[src/rtl/return_stack_pkg.sv]
// Shared constants and helpers for the return-address stack.
// The fetch/PC-select logic reuses the defaults and the count-width helper.
package return_stack_pkg;

  localparam int RS_DEPTH_DEF = 8;
  localparam int RS_WIDTH_DEF = 16;

  // Width of a counter holding 0..depth inclusive
  function automatic int cnt_width(input int depth);
    return $clog2(depth) + 1;
  endfunction

  localparam int RS_CNT_W_DEF = cnt_width(RS_DEPTH_DEF);

  // Resolved operation for one clock edge
  typedef enum logic [2:0] {
    RS_OP_IDLE,
    RS_OP_PUSH,
    RS_OP_POP,
    RS_OP_REPLACE,
    RS_OP_DROP_PUSH,
    RS_OP_DROP_POP
  } rs_op_e;

  // Priority: push+pop on a non-empty stack replaces the top entry.
  // Push+pop on an empty stack degrades to a plain push.
  function automatic rs_op_e decode_op(input logic push, input logic pop,
                                       input logic full, input logic empty);
    if (push && pop && !empty) return RS_OP_REPLACE;
    if (push)                  return full  ? RS_OP_DROP_PUSH : RS_OP_PUSH;
    if (pop)                   return empty ? RS_OP_DROP_POP  : RS_OP_POP;
    return RS_OP_IDLE;
  endfunction

endpackage

[src/rtl/return_stack_if.sv]
// Request/response bundle of the return-address stack.
// master: the CALL/RET sequencer; slave: return_stack.
interface return_stack_if #(
  parameter int DEPTH = return_stack_pkg::RS_DEPTH_DEF,
  parameter int WIDTH = return_stack_pkg::RS_WIDTH_DEF
);
  import return_stack_pkg::*;

  localparam int CNT_W = cnt_width(DEPTH);

  logic             push;
  logic             pop;
  logic [WIDTH-1:0] push_data;
  logic [WIDTH-1:0] top_data;
  logic [CNT_W-1:0] count;
  logic             full;
  logic             empty;
  logic             err;

  modport master (
    output push, pop, push_data,
    input  top_data, count, full, empty, err
  );

  modport slave (
    input  push, pop, push_data,
    output top_data, count, full, empty, err
  );

endinterface

[src/rtl/return_stack_stack_ptr.sv]
// Stack pointer: up/down entry counter plus full/empty decode.
// Also resolves push/pop into one operation so storage and counter agree.
module stack_ptr
  import return_stack_pkg::*;
#(
  parameter  int DEPTH = RS_DEPTH_DEF,
  localparam int CNT_W = cnt_width(DEPTH)
) (
  input  logic             clk,
  input  logic             rst,
  input  logic             push,
  input  logic             pop,
  output logic [CNT_W-1:0] count,
  output logic             full,
  output logic             empty,
  output rs_op_e           op
);

  logic [CNT_W-1:0] count_q;
  logic [CNT_W-1:0] count_d;

  // Decode status from the stored count and resolve the requested operation
  always_comb begin
    full  = (count_q == CNT_W'(DEPTH));
    empty = (count_q == '0);
    op    = decode_op(push, pop, full, empty);
    count = count_q;
  end

  // Next count: only real pushes and pops move it; dropped requests hold it
  always_comb begin
    // NOTE: default first so every path assigns count_d and no latch is inferred.
    count_d = count_q;
    unique case (op)
      RS_OP_PUSH: count_d = count_q + CNT_W'(1);
      RS_OP_POP:  count_d = count_q - CNT_W'(1);
      default:    count_d = count_q;
    endcase
  end

  // Count register, cleared immediately by reset
  always_ff @(posedge clk or posedge rst) begin
    // NOTE: sequential state uses non-blocking assignment so all flops update together.
    if (rst) count_q <= '0;
    else     count_q <= count_d;
  end

endmodule

[src/rtl/return_stack.sv]
// Return-address stack for CALL/RET.
// Optional sticky misuse flag: define RETURN_STACK_ERR_EN to build the err
// register; otherwise err is tied low.
module return_stack
  import return_stack_pkg::*;
#(
  parameter int DEPTH = RS_DEPTH_DEF,
  parameter int WIDTH = RS_WIDTH_DEF
) (
  input  logic           clk,
  input  logic           rst,
  return_stack_if.slave  bus
);

  localparam int CNT_W = cnt_width(DEPTH);
  localparam int IDX_W = $clog2(DEPTH);

  logic [CNT_W-1:0] count;
  logic             full;
  logic             empty;
  rs_op_e           op;

  logic [WIDTH-1:0] mem_q [DEPTH];
  logic             wr_en;
  logic [IDX_W-1:0] wr_idx;
  logic [IDX_W-1:0] top_idx;
  logic [WIDTH-1:0] top_data;

  stack_ptr #(.DEPTH(DEPTH)) u_stack_ptr (
    .clk   (clk),
    .rst   (rst),
    .push  (bus.push),
    .pop   (bus.pop),
    .count (count),
    .full  (full),
    .empty (empty),
    .op    (op)
  );

  // Write address: next free slot on push, current top on replace
  always_comb begin
    wr_en   = 1'b0;
    wr_idx  = '0;
    top_idx = IDX_W'(count - CNT_W'(1));
    if (!rst) begin
      unique case (op)
        RS_OP_PUSH: begin
          wr_en  = 1'b1;
          wr_idx = count[IDX_W-1:0];
        end
        RS_OP_REPLACE: begin
          wr_en  = 1'b1;
          wr_idx = top_idx;
        end
        default: wr_en = 1'b0;
      endcase
    end
  end

  // Storage write; contents are unobservable while empty, so they are not reset
  always_ff @(posedge clk) begin
    // NOTE: memory arrays carry no reset so they map onto plain RAM/regfile cells.
    if (wr_en) mem_q[wr_idx] <= bus.push_data;
  end

  // Top-of-stack read, forced to zero when nothing is stored
  always_comb begin
    top_data = empty ? '0 : mem_q[top_idx];
  end

  assign bus.top_data = top_data;
  assign bus.count    = count;
  assign bus.full     = full;
  assign bus.empty    = empty;

`ifdef RETURN_STACK_ERR_EN
  logic err_q;
  logic err_d;

  // Sticky misuse flag: dropped push when full or dropped pop when empty
  always_comb begin
    err_d = err_q | (op == RS_OP_DROP_PUSH) | (op == RS_OP_DROP_POP);
  end

  // Error register, cleared only by reset
  always_ff @(posedge clk or posedge rst) begin
    if (rst) err_q <= 1'b0;
    else     err_q <= err_d;
  end

  assign bus.err = err_q;
`else
  assign bus.err = 1'b0;
`endif

endmodule

[src/flat_wrapper.sv]
// flat-port wrapper written by rule: the top's interface ports become plain ports
module return_stack_flat import return_stack_pkg::*;
#(
  parameter int DEPTH = RS_DEPTH_DEF,
  parameter int WIDTH = RS_WIDTH_DEF
)
  (clk, rst, bus_push, bus_pop, bus_push_data, bus_top_data, bus_count, bus_full, bus_empty, bus_err);
  return_stack_if #(.DEPTH(DEPTH), .WIDTH(WIDTH)) bus_i ();
  input  logic clk;
  input  logic rst;
  input wire logic [$bits(bus_i.push)-1:0] bus_push;
  input wire logic [$bits(bus_i.pop)-1:0] bus_pop;
  input wire logic [$bits(bus_i.push_data)-1:0] bus_push_data;
  output wire logic [$bits(bus_i.top_data)-1:0] bus_top_data;
  output wire logic [$bits(bus_i.count)-1:0] bus_count;
  output wire logic [$bits(bus_i.full)-1:0] bus_full;
  output wire logic [$bits(bus_i.empty)-1:0] bus_empty;
  output wire logic [$bits(bus_i.err)-1:0] bus_err;
  assign bus_i.push = bus_push;
  assign bus_i.pop = bus_pop;
  assign bus_i.push_data = bus_push_data;
  assign bus_top_data = bus_i.top_data;
  assign bus_count = bus_i.count;
  assign bus_full = bus_i.full;
  assign bus_empty = bus_i.empty;
  assign bus_err = bus_i.err;
  return_stack #(.DEPTH(DEPTH), .WIDTH(WIDTH)) u_core (.clk(clk), .rst(rst), .bus(bus_i));
endmodule
[config.mk]
export PLATFORM = ihp-sg13g2
export DESIGN_NAME = return_stack_flat
export DESIGN_NICKNAME = d
export VERILOG_FILES = /design/src/rtl/return_stack_pkg.sv /design/src/rtl/return_stack_if.sv /design/src/rtl/return_stack_stack_ptr.sv /design/src/rtl/return_stack.sv /design/src/flat_wrapper.sv
export SDC_FILE = /design/constraint.sdc
export NUM_CORES = 1
export LEC_CHECK = 0
export BUFFER_PORTS_ARGS = -buffer_cell sg13g2_buf_2
export CELL_PAD_IN_SITES_DETAIL_PLACEMENT = 1
export CELL_PAD_IN_SITES_GLOBAL_PLACEMENT = 2
export CORE_ASPECT_RATIO = 1.1
export CORE_MARGIN = 20
export CORE_UTILIZATION = 40
export DETAILED_ROUTE_END_ITERATION = 10
export PLACE_DENSITY_LB_ADDON = 0.1
export SLEW_MARGIN = 20
export SYNTH_ARGS = -nofsm -noshare
export SYNTH_HDL_FRONTEND = slang
export SYNTH_SLANG_ARGS = --single-unit
export TNS_END_PERCENT = 10
[constraint.sdc]
create_clock -name clk -period 1.19 [get_ports clk]
set_clock_uncertainty 0.05 [all_clocks]
set_input_delay 0 -clock clk [delete_from_list [all_inputs] [get_ports clk]]
set_output_delay 0 -clock clk [all_outputs]
set_load 0.05 [all_outputs]
==> results_dict.tcl, run 1 <==
set metrics [dict create \
    status "finished with violations" \
    failed_checks "max-fanout violations, negative setup slack" \
    root_buffer "buf_8" \
    drv_fanout 1 \
    ys_ff_latch 132 \
    critPathKind "reg -> out" \
    cts_tree "done" \
    worstMarginPinSlew_ns 0.308 \
    cts.clk_slew.worst_paths_ns 0.02 \
    hold_class "in -> reg" \
    clk_latency_ns 0.37 \
    fin_util 0.582 \
    path_common_cell "buf_16" \
    dieArea_um2 44700 \
    power_mw 23.4 \
    crit_path_end_kind "output port" \
    worstPathCellList "buf_8, buf_16, buf_2, buf_16, buf_16, buf_16, a221oi_1, a21oi_1, mux2_1, buf_8" \
    dpl.hpwl_mm 17.3 \
    finalMaxSlewViolations 0 \
    htreeDepth 5 \
    min_period_ns 1.57 \
    rsz0062_at_grt "yes" \
    arrival_ns 1.52 \
    final_common_cell "mux2_1" \
    syn2layout_area_growth_pct 40.2 \
    avgViaCountPerCell 5.65 \
    drt_pass1_iterations 4 \
    tap_cells 0 \
    antenna_cells 0 \
    synthCells 511 \
    setup_viol 144 \
    cts_buffer_depth 3 \
    cp_slowest_cell "dfrbpq_2" \
    cts_buffers 49 \
    cp-start-kind "register" \
    clock_sinks 132 \
    wl_per_cell_um 29.7 \
    period_share 1.32 \
    cpPeakStageDelay_ns 0.20 \
    relSlewSlack 0.877 \
    ys_seq_area_frac 0.551 \
    place.gp.congestion 0.480 \
    ys_warn_count 1 \
    antenna_found_initial 0 \
    nFillCells 1659 \
    grt.overflow.total 0 \
    tns_ns -25.69 \
    synth_top_flop_cell "dfrbpq_1" \
    fin_ws_ns -0.380 \
    grt_pass1_wl_mm 37.5 \
    postLayoutCellArea_um2 16500 \
    synth_area_um2 11700 \
    ios 43 \
    ir_drop_mv 21.5 \
    core_um2 28300 \
    critical_path.max_fanout 8 \
    synth_area_per_cell_um2 23.0 \
    nNetsFinal 834 \
    fp.dieW_um 203 \
    first_iter_violations 232 \
    grt_use_total 0.0744 \
    grt_pass1_vias 5176 \
    die_h_um 220 \
    io_buffers 41 \
    final_cell_mix "145 x mux2_1, 128 x dfrbpq_1, 128 x tiehi" \
    num_rows 46 \
    initial_core_util 0.415 \
    post_dp_cell_area_um2 13600 \
    p_leak_nw 824 \
    routed_wl_mm 24.2 \
    ant_nets 0 \
    hold_viol 0 \
    required_ns 1.14 \
    via_count 4617 \
    maxCapViolations 0 \
    drive_gt1_frac 0.234 \
    max_freq_mhz 637 \
    grt_max_degree 17 \
    yosysUniqueCellTypes 33 \
    drc_errors 0 \
    powerDensity_nw_per_um2 1420 \
]
==> logic make-up after synthesis <==
group,share of synthesized area
multiplexers,0.257
buffers and inverters,0.0558
flip-flops,0.551
other,0.00124
XOR/XNOR,0.00247
AND/OR/NAND/NOR,0.0490
AO/OA/AOI/OAI,0.0836
==> sequential cells by signal, indices dropped and copies added, names as in the netlist <==
signal and cells:
u_core.u_stack_ptr.count 4, u_core.mem_q 128
==> final timing paths <==
path	start	end	slack [ns]	cells past startpoint
setup reg to reg	u_core.u_stack_ptr.count[0]	u_core.mem_q[1][13]	-0.26	7
min in group asynchronous	rst	u_core.u_stack_ptr.count[3]	0.30	4
max in group asynchronous	rst	u_core.u_stack_ptr.count[2]	0.77	4
setup / recovery	u_core.u_stack_ptr.count[1]	bus_top_data[7]	-0.38	10
hold reg to reg	u_core.mem_q[4][8]	u_core.mem_q[4][8]	0.26	1
hold / removal	bus_push	u_core.u_stack_ptr.count[0]	0.08	6
==> cell type report <==
| cell class | instances | area, µm² | area share |
|---|---|---|---|
| inverter | 5 | 34.5 | 0.00210 |
| clock buffer | 50 | 1510 | 0.0919 |
| timing repair buffer | 182 | 2810 | 0.171 |
| clock inverter | 4 | 21.8 | 0.00132 |
| tie | 129 | 936 | 0.0569 |
| sequential | 132 | 6470 | 0.393 |
| multi-input combinational | 315 | 4670 | 0.284 |
==> routing by layer <==
layer / global-route usage / vias to the layer above / wire (µm)
Metal1: - / 2448 / -
Metal2: 0.188 / 2118 / 13600
Metal3: 0.117 / 49 / 10400
Metal4: 0 / 2 / 247
Metal5: 0 / - / 40
==> synthesized netlist by cell type, types with 2 or more instances <==
| library cell | count | area [µm²] |
|---|---|---|
| inv_1 | 5 | 27.2 |
| o21ai_1 | 33 | 299 |
| or2_1 | 2 | 18.1 |
| mux4_1 | 10 | 381 |
| nand2b_1 | 14 | 127 |
| buf_2 | 6 | 54.4 |
| nor2b_1 | 10 | 90.7 |
| a22oi_1 | 7 | 75.9 |
| nand3b_1 | 2 | 25.4 |
| buf_4 | 10 | 145 |
| nand2_1 | 13 | 94.3 |
| buf_8 | 8 | 189 |
| xnor2_1 | 2 | 29.0 |
| a221oi_1 | 17 | 247 |
| nor2_1 | 8 | 58.1 |
| nor3_1 | 2 | 18.1 |
| buf_1 | 33 | 240 |
| a21oi_1 | 35 | 318 |
| nand3_1 | 5 | 45.4 |
| mux2_1 | 145 | 2630 |
| dfrbpq_1 | 132 | 6470 |
==> power by group <==
part | total, mW | internal (mW) | switching [mW]
sequential | 9.63 | 8.88 | 0.754
combinational | 8.17 | 4.50 | 3.66
clock | 5.63 | 4.00 | 1.63
==> critical path, delay by kind of cell, from the launching register on <==
kind                   cells  cell delay (ns)
multiplexers               1             0.15
buffers and inverters      7             0.57
AO/OA/AOI/OAI              2             0.22
flip-flops                 1             0.20
==> timing repair <==
| action | CTS | global route |
|---|---|---|
| hold endpoints to repair | 133 | 0 |
| endpoints found under the setup margin | 131 | 150 |
| resized for setup | 81 | 46 |
| setup buffers | 11 | 11 |
| pin swaps | 14 | 16 |
| hold buffers | 20 | 0 |
==> per-stage QoR <==
| step | hold slack, ns | setup WS, ns | cells |
|---|---|---|---|
| final | 0.0786 | -0.380 | 817 |
| after global routing | 0.0739 | -0.532 | 817 |
| after CTS | 0.0311 | -0.399 | 807 |
| after detailed placement | 0.207 | -0.293 | 722 |
| after global placement | 0.207 | -0.172 | 721 |
| after floorplan | 0.103 | -0.332 | 638 |
(Power assumes the default switching activity.)
==> run 2, diff against run 1 <==
--- a/config.mk
+++ b/config.mk
@@ -16,5 +16,6 @@
 export SLEW_MARGIN = 20
 export SYNTH_ARGS = -nofsm -noshare
 export SYNTH_HDL_FRONTEND = slang
+export SYNTH_HIERARCHICAL = 1
 export SYNTH_SLANG_ARGS = --single-unit
 export TNS_END_PERCENT = 10
==> constraint.sdc (replaced) <==
create_clock -name clk -period 1.19 [get_ports clk]
set_clock_uncertainty 0.05 [all_clocks]
set_input_delay 0.119 -clock clk [delete_from_list [all_inputs] [get_ports clk]]
set_output_delay 0.119 -clock clk [all_outputs]
set_load 0.05 [all_outputs]
==> run 2 against run 1 <==
Compared with the run above: critical path type unchanged; the run still ends with max-fanout violations, negative setup slack unresolved; combinational power up 9.7%; setup slack worse by 0.10 ns; global-route usage up 0.18 points; cell area down 1.0%; maximum frequency down 6.2%; non-clock buffer count down 24; die area up 1.7%; worst hold slack worse by 0.051 ns; clock power up 0.9%; clock-buffer cell count up 1; cell count down 1.7%.
==> results_dict.tcl, run 2 <==
set metrics [dict create \
    status "finished with violations" \
    failed_checks "max-fanout violations, negative setup slack" \
    synth_area_per_cell_um2 22.9 \
    core_um2 29200 \
    cts_buffer_depth 3 \
    synth_top_area_cell "dfrbpq_1" \
    worstPathCellList "buf_8, buf_16, nor2b_2, buf_8, a22oi_1, a221oi_1, buf_4" \
    grt_pass1_wl_mm 38.3 \
    cpPeakStageDelay_ns 0.26 \
    via_count 4666 \
    p_leak_nw 892 \
    io_buffers 41 \
    syn2layout_area_growth_pct 36.0 \
    setup_viol 147 \
    yosysMostFrequentCell "mux2_1" \
    first_iter_violations 196 \
    clk_latency_ns 0.37 \
    period_share 1.41 \
    fp.dieW_um 205 \
    cts_buffers 49 \
    place.gp.congestion 0.485 \
    path_common_cell "buf_8" \
    initial_core_util 0.409 \
    wl_metal2_mm 13.8 \
    final_cell_mix "148 x mux2_1, 129 x dfrbpq_1, 128 x tiehi" \
    grt_pass1_vias 5249 \
    dpl.hpwl_mm 17.8 \
    root_buffer "buf_8" \
    grt_use_total 0.0762 \
    grt.overflow.total 0 \
    finalMaxSlewViolations 0 \
    drc_errors 0 \
    largest_reg_flops 128 \
    synth_area_um2 12000 \
    maxCapViolations 0 \
    grt_max_degree 17 \
    max_freq_mhz 597 \
    worstMarginPinSlew_ns 0.345 \
    drt_pass1_iterations 4 \
    largest_register "u_core/mem_q" \
    crit_family "buffers and inverters" \
    arrival_ns 1.51 \
    drv_fanout 1 \
    synth_top_flop_cell "dfrbpq_1" \
    r2r_slack_ns -0.46 \
    cp-start-kind "register" \
    ant_nets 0 \
    ys_warn_count 5 \
    required_ns 1.02 \
    cts.clk_slew.worst_paths_ns 0.03 \
    cts_tree "done" \
    hold_viol 0 \
    fin_ws_ns -0.484 \
    rr_worst_depth 10 \
    die_h_um 221 \
    dr_wl_metal3_mm 11.0 \
    synth_top_area_frac 0.540 \
    critPathLaunch "u_core/u_stack_ptr/count[1]" \
    num_rows 47 \
    yosysUniqueCellTypes 34 \
    tap_cells 0 \
    critPathKind "reg -> out" \
    timing.rr.start "u_core/u_stack_ptr/count[2]" \
    pre_cts_ws_ns -0.576 \
    htreeDepth 5 \
    wl_per_cell_um 31.3 \
    ys_seq_area_frac 0.540 \
    ir_drop_mv 14.9 \
    avgViaCountPerCell 5.81 \
    ios 43 \
    cp.depth 7 \
    powerDensity_nw_per_um2 1490 \
    clock_sinks 132 \
    wl_metal4_um 396 \
    dieArea_um2 45400 \
    synthCells 522 \
    crit_path_end_kind "output port" \
    routed_wl_mm 25.2 \
    final_common_cell "mux2_1" \
    path_buf_inv 4 \
    tns_ns -56.76 \
    min_period_ns 1.67 \
    ys_ff_latch 132 \
    relSlewSlack 0.862 \
    drive_gt1_frac 0.254 \
    cp_slowest_cell "a221oi_1" \
    rsz0062_at_grt "yes" \
    synth.area.top_cells "dfrbpq_1 54%, mux2_1 22%, mux4_1 3.2%" \
    r2r-end "u_core/mem_q[5][13]" \
    nNetsFinal 819 \
    antenna_found_initial 0 \
    hold_class "in -> async" \
    antenna_cells 0 \
    crit_path_end "bus_top_data[14]" \
    synth_commonest_cells "148 x mux2_1, 132 x dfrbpq_1, 31 x buf_1" \
    routed.top_layer "Metal4" \
    critical_path.max_fanout 5 \
]
-- run 2: cell count changes in the layout (fill, tap and decap cells not counted), sizes merged, moves of 4 or more --
cell | previous run | this run
nand2b | 14 | 6
inv | 9 | 14
nor4 | 1 | 5
a21oi | 36 | 11
dlygate4sd3 | 20 | 16
a22oi | 7 | 18
nand2 | 13 | 20
nor2b | 10 | 14
o21ai | 33 | 29
buf | 212 | 193
-- run 2: cell families after synthesis --
group / count (synthesis) / share of synthesized area
compound gates: 77 / 0.0695
flops: 132 / 0.540
mux: 158 / 0.256
buf+inv: 69 / 0.0673
other cells: 2 / 0.00121
simple gates: 82 / 0.0636
xor+xnor: 2 / 0.00242
-- run 2: worst register-to-register path, delay by kind of cell, from the launching register on --
family,cells,stage delay [ns]
compound gates,3,0.35
buf+inv,3,0.38
flops,1,0.19
mux,1,0.16
simple gates,3,0.40
-- run 2: how the worst min path moves through the flow --
stage               cells after the start  slack, ns                           to
floorplan                               1       0.25          u_core/mem_q[3][14]
global placement                        1       0.26           u_core/mem_q[2][1]
detailed placement                      1       0.26          u_core/mem_q[4][14]
CTS                                     2       0.01  u_core/u_stack_ptr/count[2]
global route                            2       0.02  u_core/u_stack_ptr/count[2]
finish                                  2       0.03  u_core/u_stack_ptr/count[2]
-- run 2: report_power, final --
| group | internal [mW] | switching [mW] | total, mW |
|---|---|---|---|
| combinational | 4.76 | 4.20 | 8.96 |
| clock | 4.01 | 1.67 | 5.68 |
| sequential | 8.96 | 0.732 | 9.69 |
-- run 2: area by class of cell --
| type | instances | area, µm² |
|---|---|---|
| tie | 129 | 936 |
| multi-input combinational | 319 | 4840 |
| sequential | 132 | 6470 |
| clock inverter | 4 | 21.8 |
| inverter | 10 | 58.1 |
| timing repair buffer | 158 | 2440 |
| fill | 1721 | 13000 |
| clock buffer | 51 | 1520 |
-- run 2: routing by layer --
metal   vias to the layer above  GRT usage
Metal1                     2448          -
Metal2                     2157      0.193
Metal3                       61      0.120
Metal4                        0   0.000591
Metal5                        -          0
-- run 2: repair_timing --
action | in CTS | in global routing
resized for setup | 121 | 21
hold buffers | 16 | 0
setup buffers | 13 | 2
endpoints found under the setup margin | 150 | 150
pin swaps | 31 | 9
endpoints found under the hold margin | 128 | 0
-- run 2: stage by stage --
step / util / area [µm²] / instances / hold slack (ns) / total power, mW
2_1_floorplan: - / 13000 / 649 / 0.247 / 14.9
3_3_place_gp: 0.460 / 13500 / 717 / 0.258 / 16.8
3_5_place_dp: 0.460 / 13500 / 717 / 0.259 / 16.9
4_1_cts: 0.551 / 16100 / 801 / 0.0134 / 24.4
5_1_grt: 0.557 / 16300 / 803 / 0.0233 / 25.4
6_report: 0.557 / 16300 / 803 / 0.0278 / 24.3
==> run 3, diff against run 2 <==
--- a/config.mk
+++ b/config.mk
@@ -16,6 +16,5 @@
 export SLEW_MARGIN = 20
 export SYNTH_ARGS = -nofsm -noshare
 export SYNTH_HDL_FRONTEND = slang
-export SYNTH_HIERARCHICAL = 1
 export SYNTH_SLANG_ARGS = --single-unit
 export TNS_END_PERCENT = 10
==> run 3 against run 2 <==
Compared with the run above: first-iteration DRC count down 4.6%; the run still ends with max-fanout violations, negative setup slack unresolved; via count down 1.5%; combinational power down 13%; critical path depth up 3; non-clock buffer count up 11.
==> results_dict.tcl, run 3 (synthesized netlist as in run 1, its figures left out) <==
set metrics [dict create \
    dpl.hpwl_mm 17.2 \
    stdcell_count 804 \
    tap_cells 0 \
    die_h_um 220 \
    p_leak_nw 841 \
    min_period_ns 1.67 \
    crit_family "buffers and inverters" \
    worstPathCellList "buf_8, buf_1, buf_8, buf_8, nor2b_2, a21oi_2, o21ai_1, a21oi_1, a221oi_1, buf_4" \
    worstMarginPinSlew_ns 0.259 \
    cp-start-kind "register" \
    ant_nets 0 \
    root_buffer "buf_8" \
    antenna_cells 0 \
    first_iter_violations 187 \
    routed_wl_mm 23.9 \
    crit_path_end_kind "output port" \
    ir_drop_mv 23.7 \
    max_freq_mhz 598 \
    hold_viol 0 \
    cts_buffer_depth 3 \
    grt_use_total 0.0724 \
    nNetsFinal 821 \
    relSlewSlack 0.897 \
    drt_pass1_iterations 4 \
    clk_latency_ns 0.36 \
    fin_util 0.570 \
    cts_buffers 49 \
    rsz0062_at_grt "yes" \
    clock_sinks 132 \
    drc_errors 0 \
    final_common_cell "mux2_1" \
    setup_viol 146 \
    io_buffers 41 \
    num_rows 46 \
    grt.overflow.total 0 \
    via_count 4594 \
    cp_slowest_cell "dfrbpq_2" \
    failed_checks "max-fanout violations, negative setup slack" \
    nFillCells 1643 \
    ios 43 \
    status "finished with violations" \
    syn2layout_area_growth_pct 37.5 \
    required_ns 1.02 \
    arrival_ns 1.50 \
    placed_cells 724 \
    grt_pass1_wl_mm 36.8 \
    critical_path.max_fanout 8 \
    core_um2 28300 \
    initial_core_util 0.415 \
    critPathKind "reg -> out" \
    maxCapViolations 0 \
    path_common_cell "buf_8" \
    period_share 1.41 \
    largest_register "u_core.mem_q" \
    cpPeakStageDelay_ns 0.20 \
    fin_ws_ns -0.483 \
    place.gp.congestion 0.483 \
    path_buf_inv 5 \
    htreeDepth 5 \
    largest_reg_flops 128 \
    avgViaCountPerCell 5.71 \
    dieArea_um2 44700 \
    grt_max_degree 17 \
    drv_fanout 1 \
    antenna_found_initial 0 \
    cts_tree "done" \
    final_cell_mix "144 x mux2_1, 128 x dfrbpq_1, 128 x tiehi" \
    fp.dieW_um 203 \
    drive_gt1_frac 0.240 \
    hold_class "in -> async" \
    wl_per_cell_um 29.8 \
    pre_cts_ws_ns -0.161 \
    cts.clk_slew.worst_paths_ns 0.03 \
    grt_pass1_vias 5129 \
    powerDensity_nw_per_um2 1430 \
    finalMaxSlewViolations 0 \
]
[run 3: layer usage]
| layer | track usage | part of all wire | wire [µm] | vias to the layer above |
|---|---|---|---|---|
| Metal2 | 0.181 | 0.55 | 13300 | 2121 |
| Metal1 | - | - | - | 2416 |
| Metal4 | 0.000595 | 0.013 | 304 | 0 |
| Metal3 | 0.116 | 0.43 | 10400 | 57 |
| Metal5 | 0 | 0 | 0 | - |
[run 3: timing repair]
action | 4_1_cts | 5_1_grt
endpoints found under the hold margin | 128 | 0
setup buffers | 6 | 6
setup endpoints to repair | 140 | 149
hold buffers | 16 | 0
resized for setup | 44 | 45
pin swaps | 8 | 18
[run 3: worst paths after layout]
| path | cells past startpoint | endpoint | start | slack (ns) |
|---|---|---|---|---|
| worst max-delay path | 10 | bus_top_data[6] | u_core.u_stack_ptr.count[1] | -0.48 |
| worst min-delay path | 3 | u_core.u_stack_ptr.count[0] | rst | 0.04 |
| worst max register to register | 8 | u_core.mem_q[1][9] | u_core.u_stack_ptr.count[0] | -0.22 |
| worst min register to register | 1 | u_core.mem_q[2][7] | u_core.mem_q[2][7] | 0.26 |
| max in group asynchronous | 3 | u_core.u_stack_ptr.count[1] | rst | 1.03 |
| min in group clk | 4 | u_core.u_stack_ptr.count[0] | bus_push | 0.07 |
[run 3: per-stage QoR]
| stage | TNS, ns | hold WS, ns | power, mW | area, µm² |
|---|---|---|---|---|
| 6_report | -24.30 | 0.0415 | 23.1 | 16100 |
| 5_1_grt | -35.10 | 0.0570 | 24.2 | 16100 |
| 4_1_cts | -27.55 | 0.0230 | 22.9 | 15800 |
| 3_5_place_dp | -14.15 | 0.259 | 16.4 | 13700 |
| 3_3_place_gp | -10.45 | 0.257 | 16.2 | 13700 |
| 2_1_floorplan | -25.59 | 0.222 | 14.3 | 12800 |
[run 3: final cells by class]
| class | instances | area [µm²] | share of cell area |
|---|---|---|---|
| Multi-Input combinational cell | 315 | 4690 | 0.291 |
| Inverter | 5 | 30.8 | 0.00191 |
| Clock buffer | 50 | 1510 | 0.0937 |
| Timing Repair Buffer | 169 | 2470 | 0.153 |
| Sequential cell | 132 | 6470 | 0.401 |
| Clock inverter | 4 | 21.8 | 0.00135 |
| Tie cell | 129 | 936 | 0.0580 |
[run 3: power breakdown]
part,total (mW),switching (mW),internal [mW]
combinational,7.80,3.58,4.22
clock,5.65,1.65,4.00
sequential,9.66,0.781,8.88
total,23.1,6.01,17.1
[run 3: tightest hold or removal path: stages]
cell and delay, ns:
buf_2 0.06, buf_1 0.06, inv_1 0.09
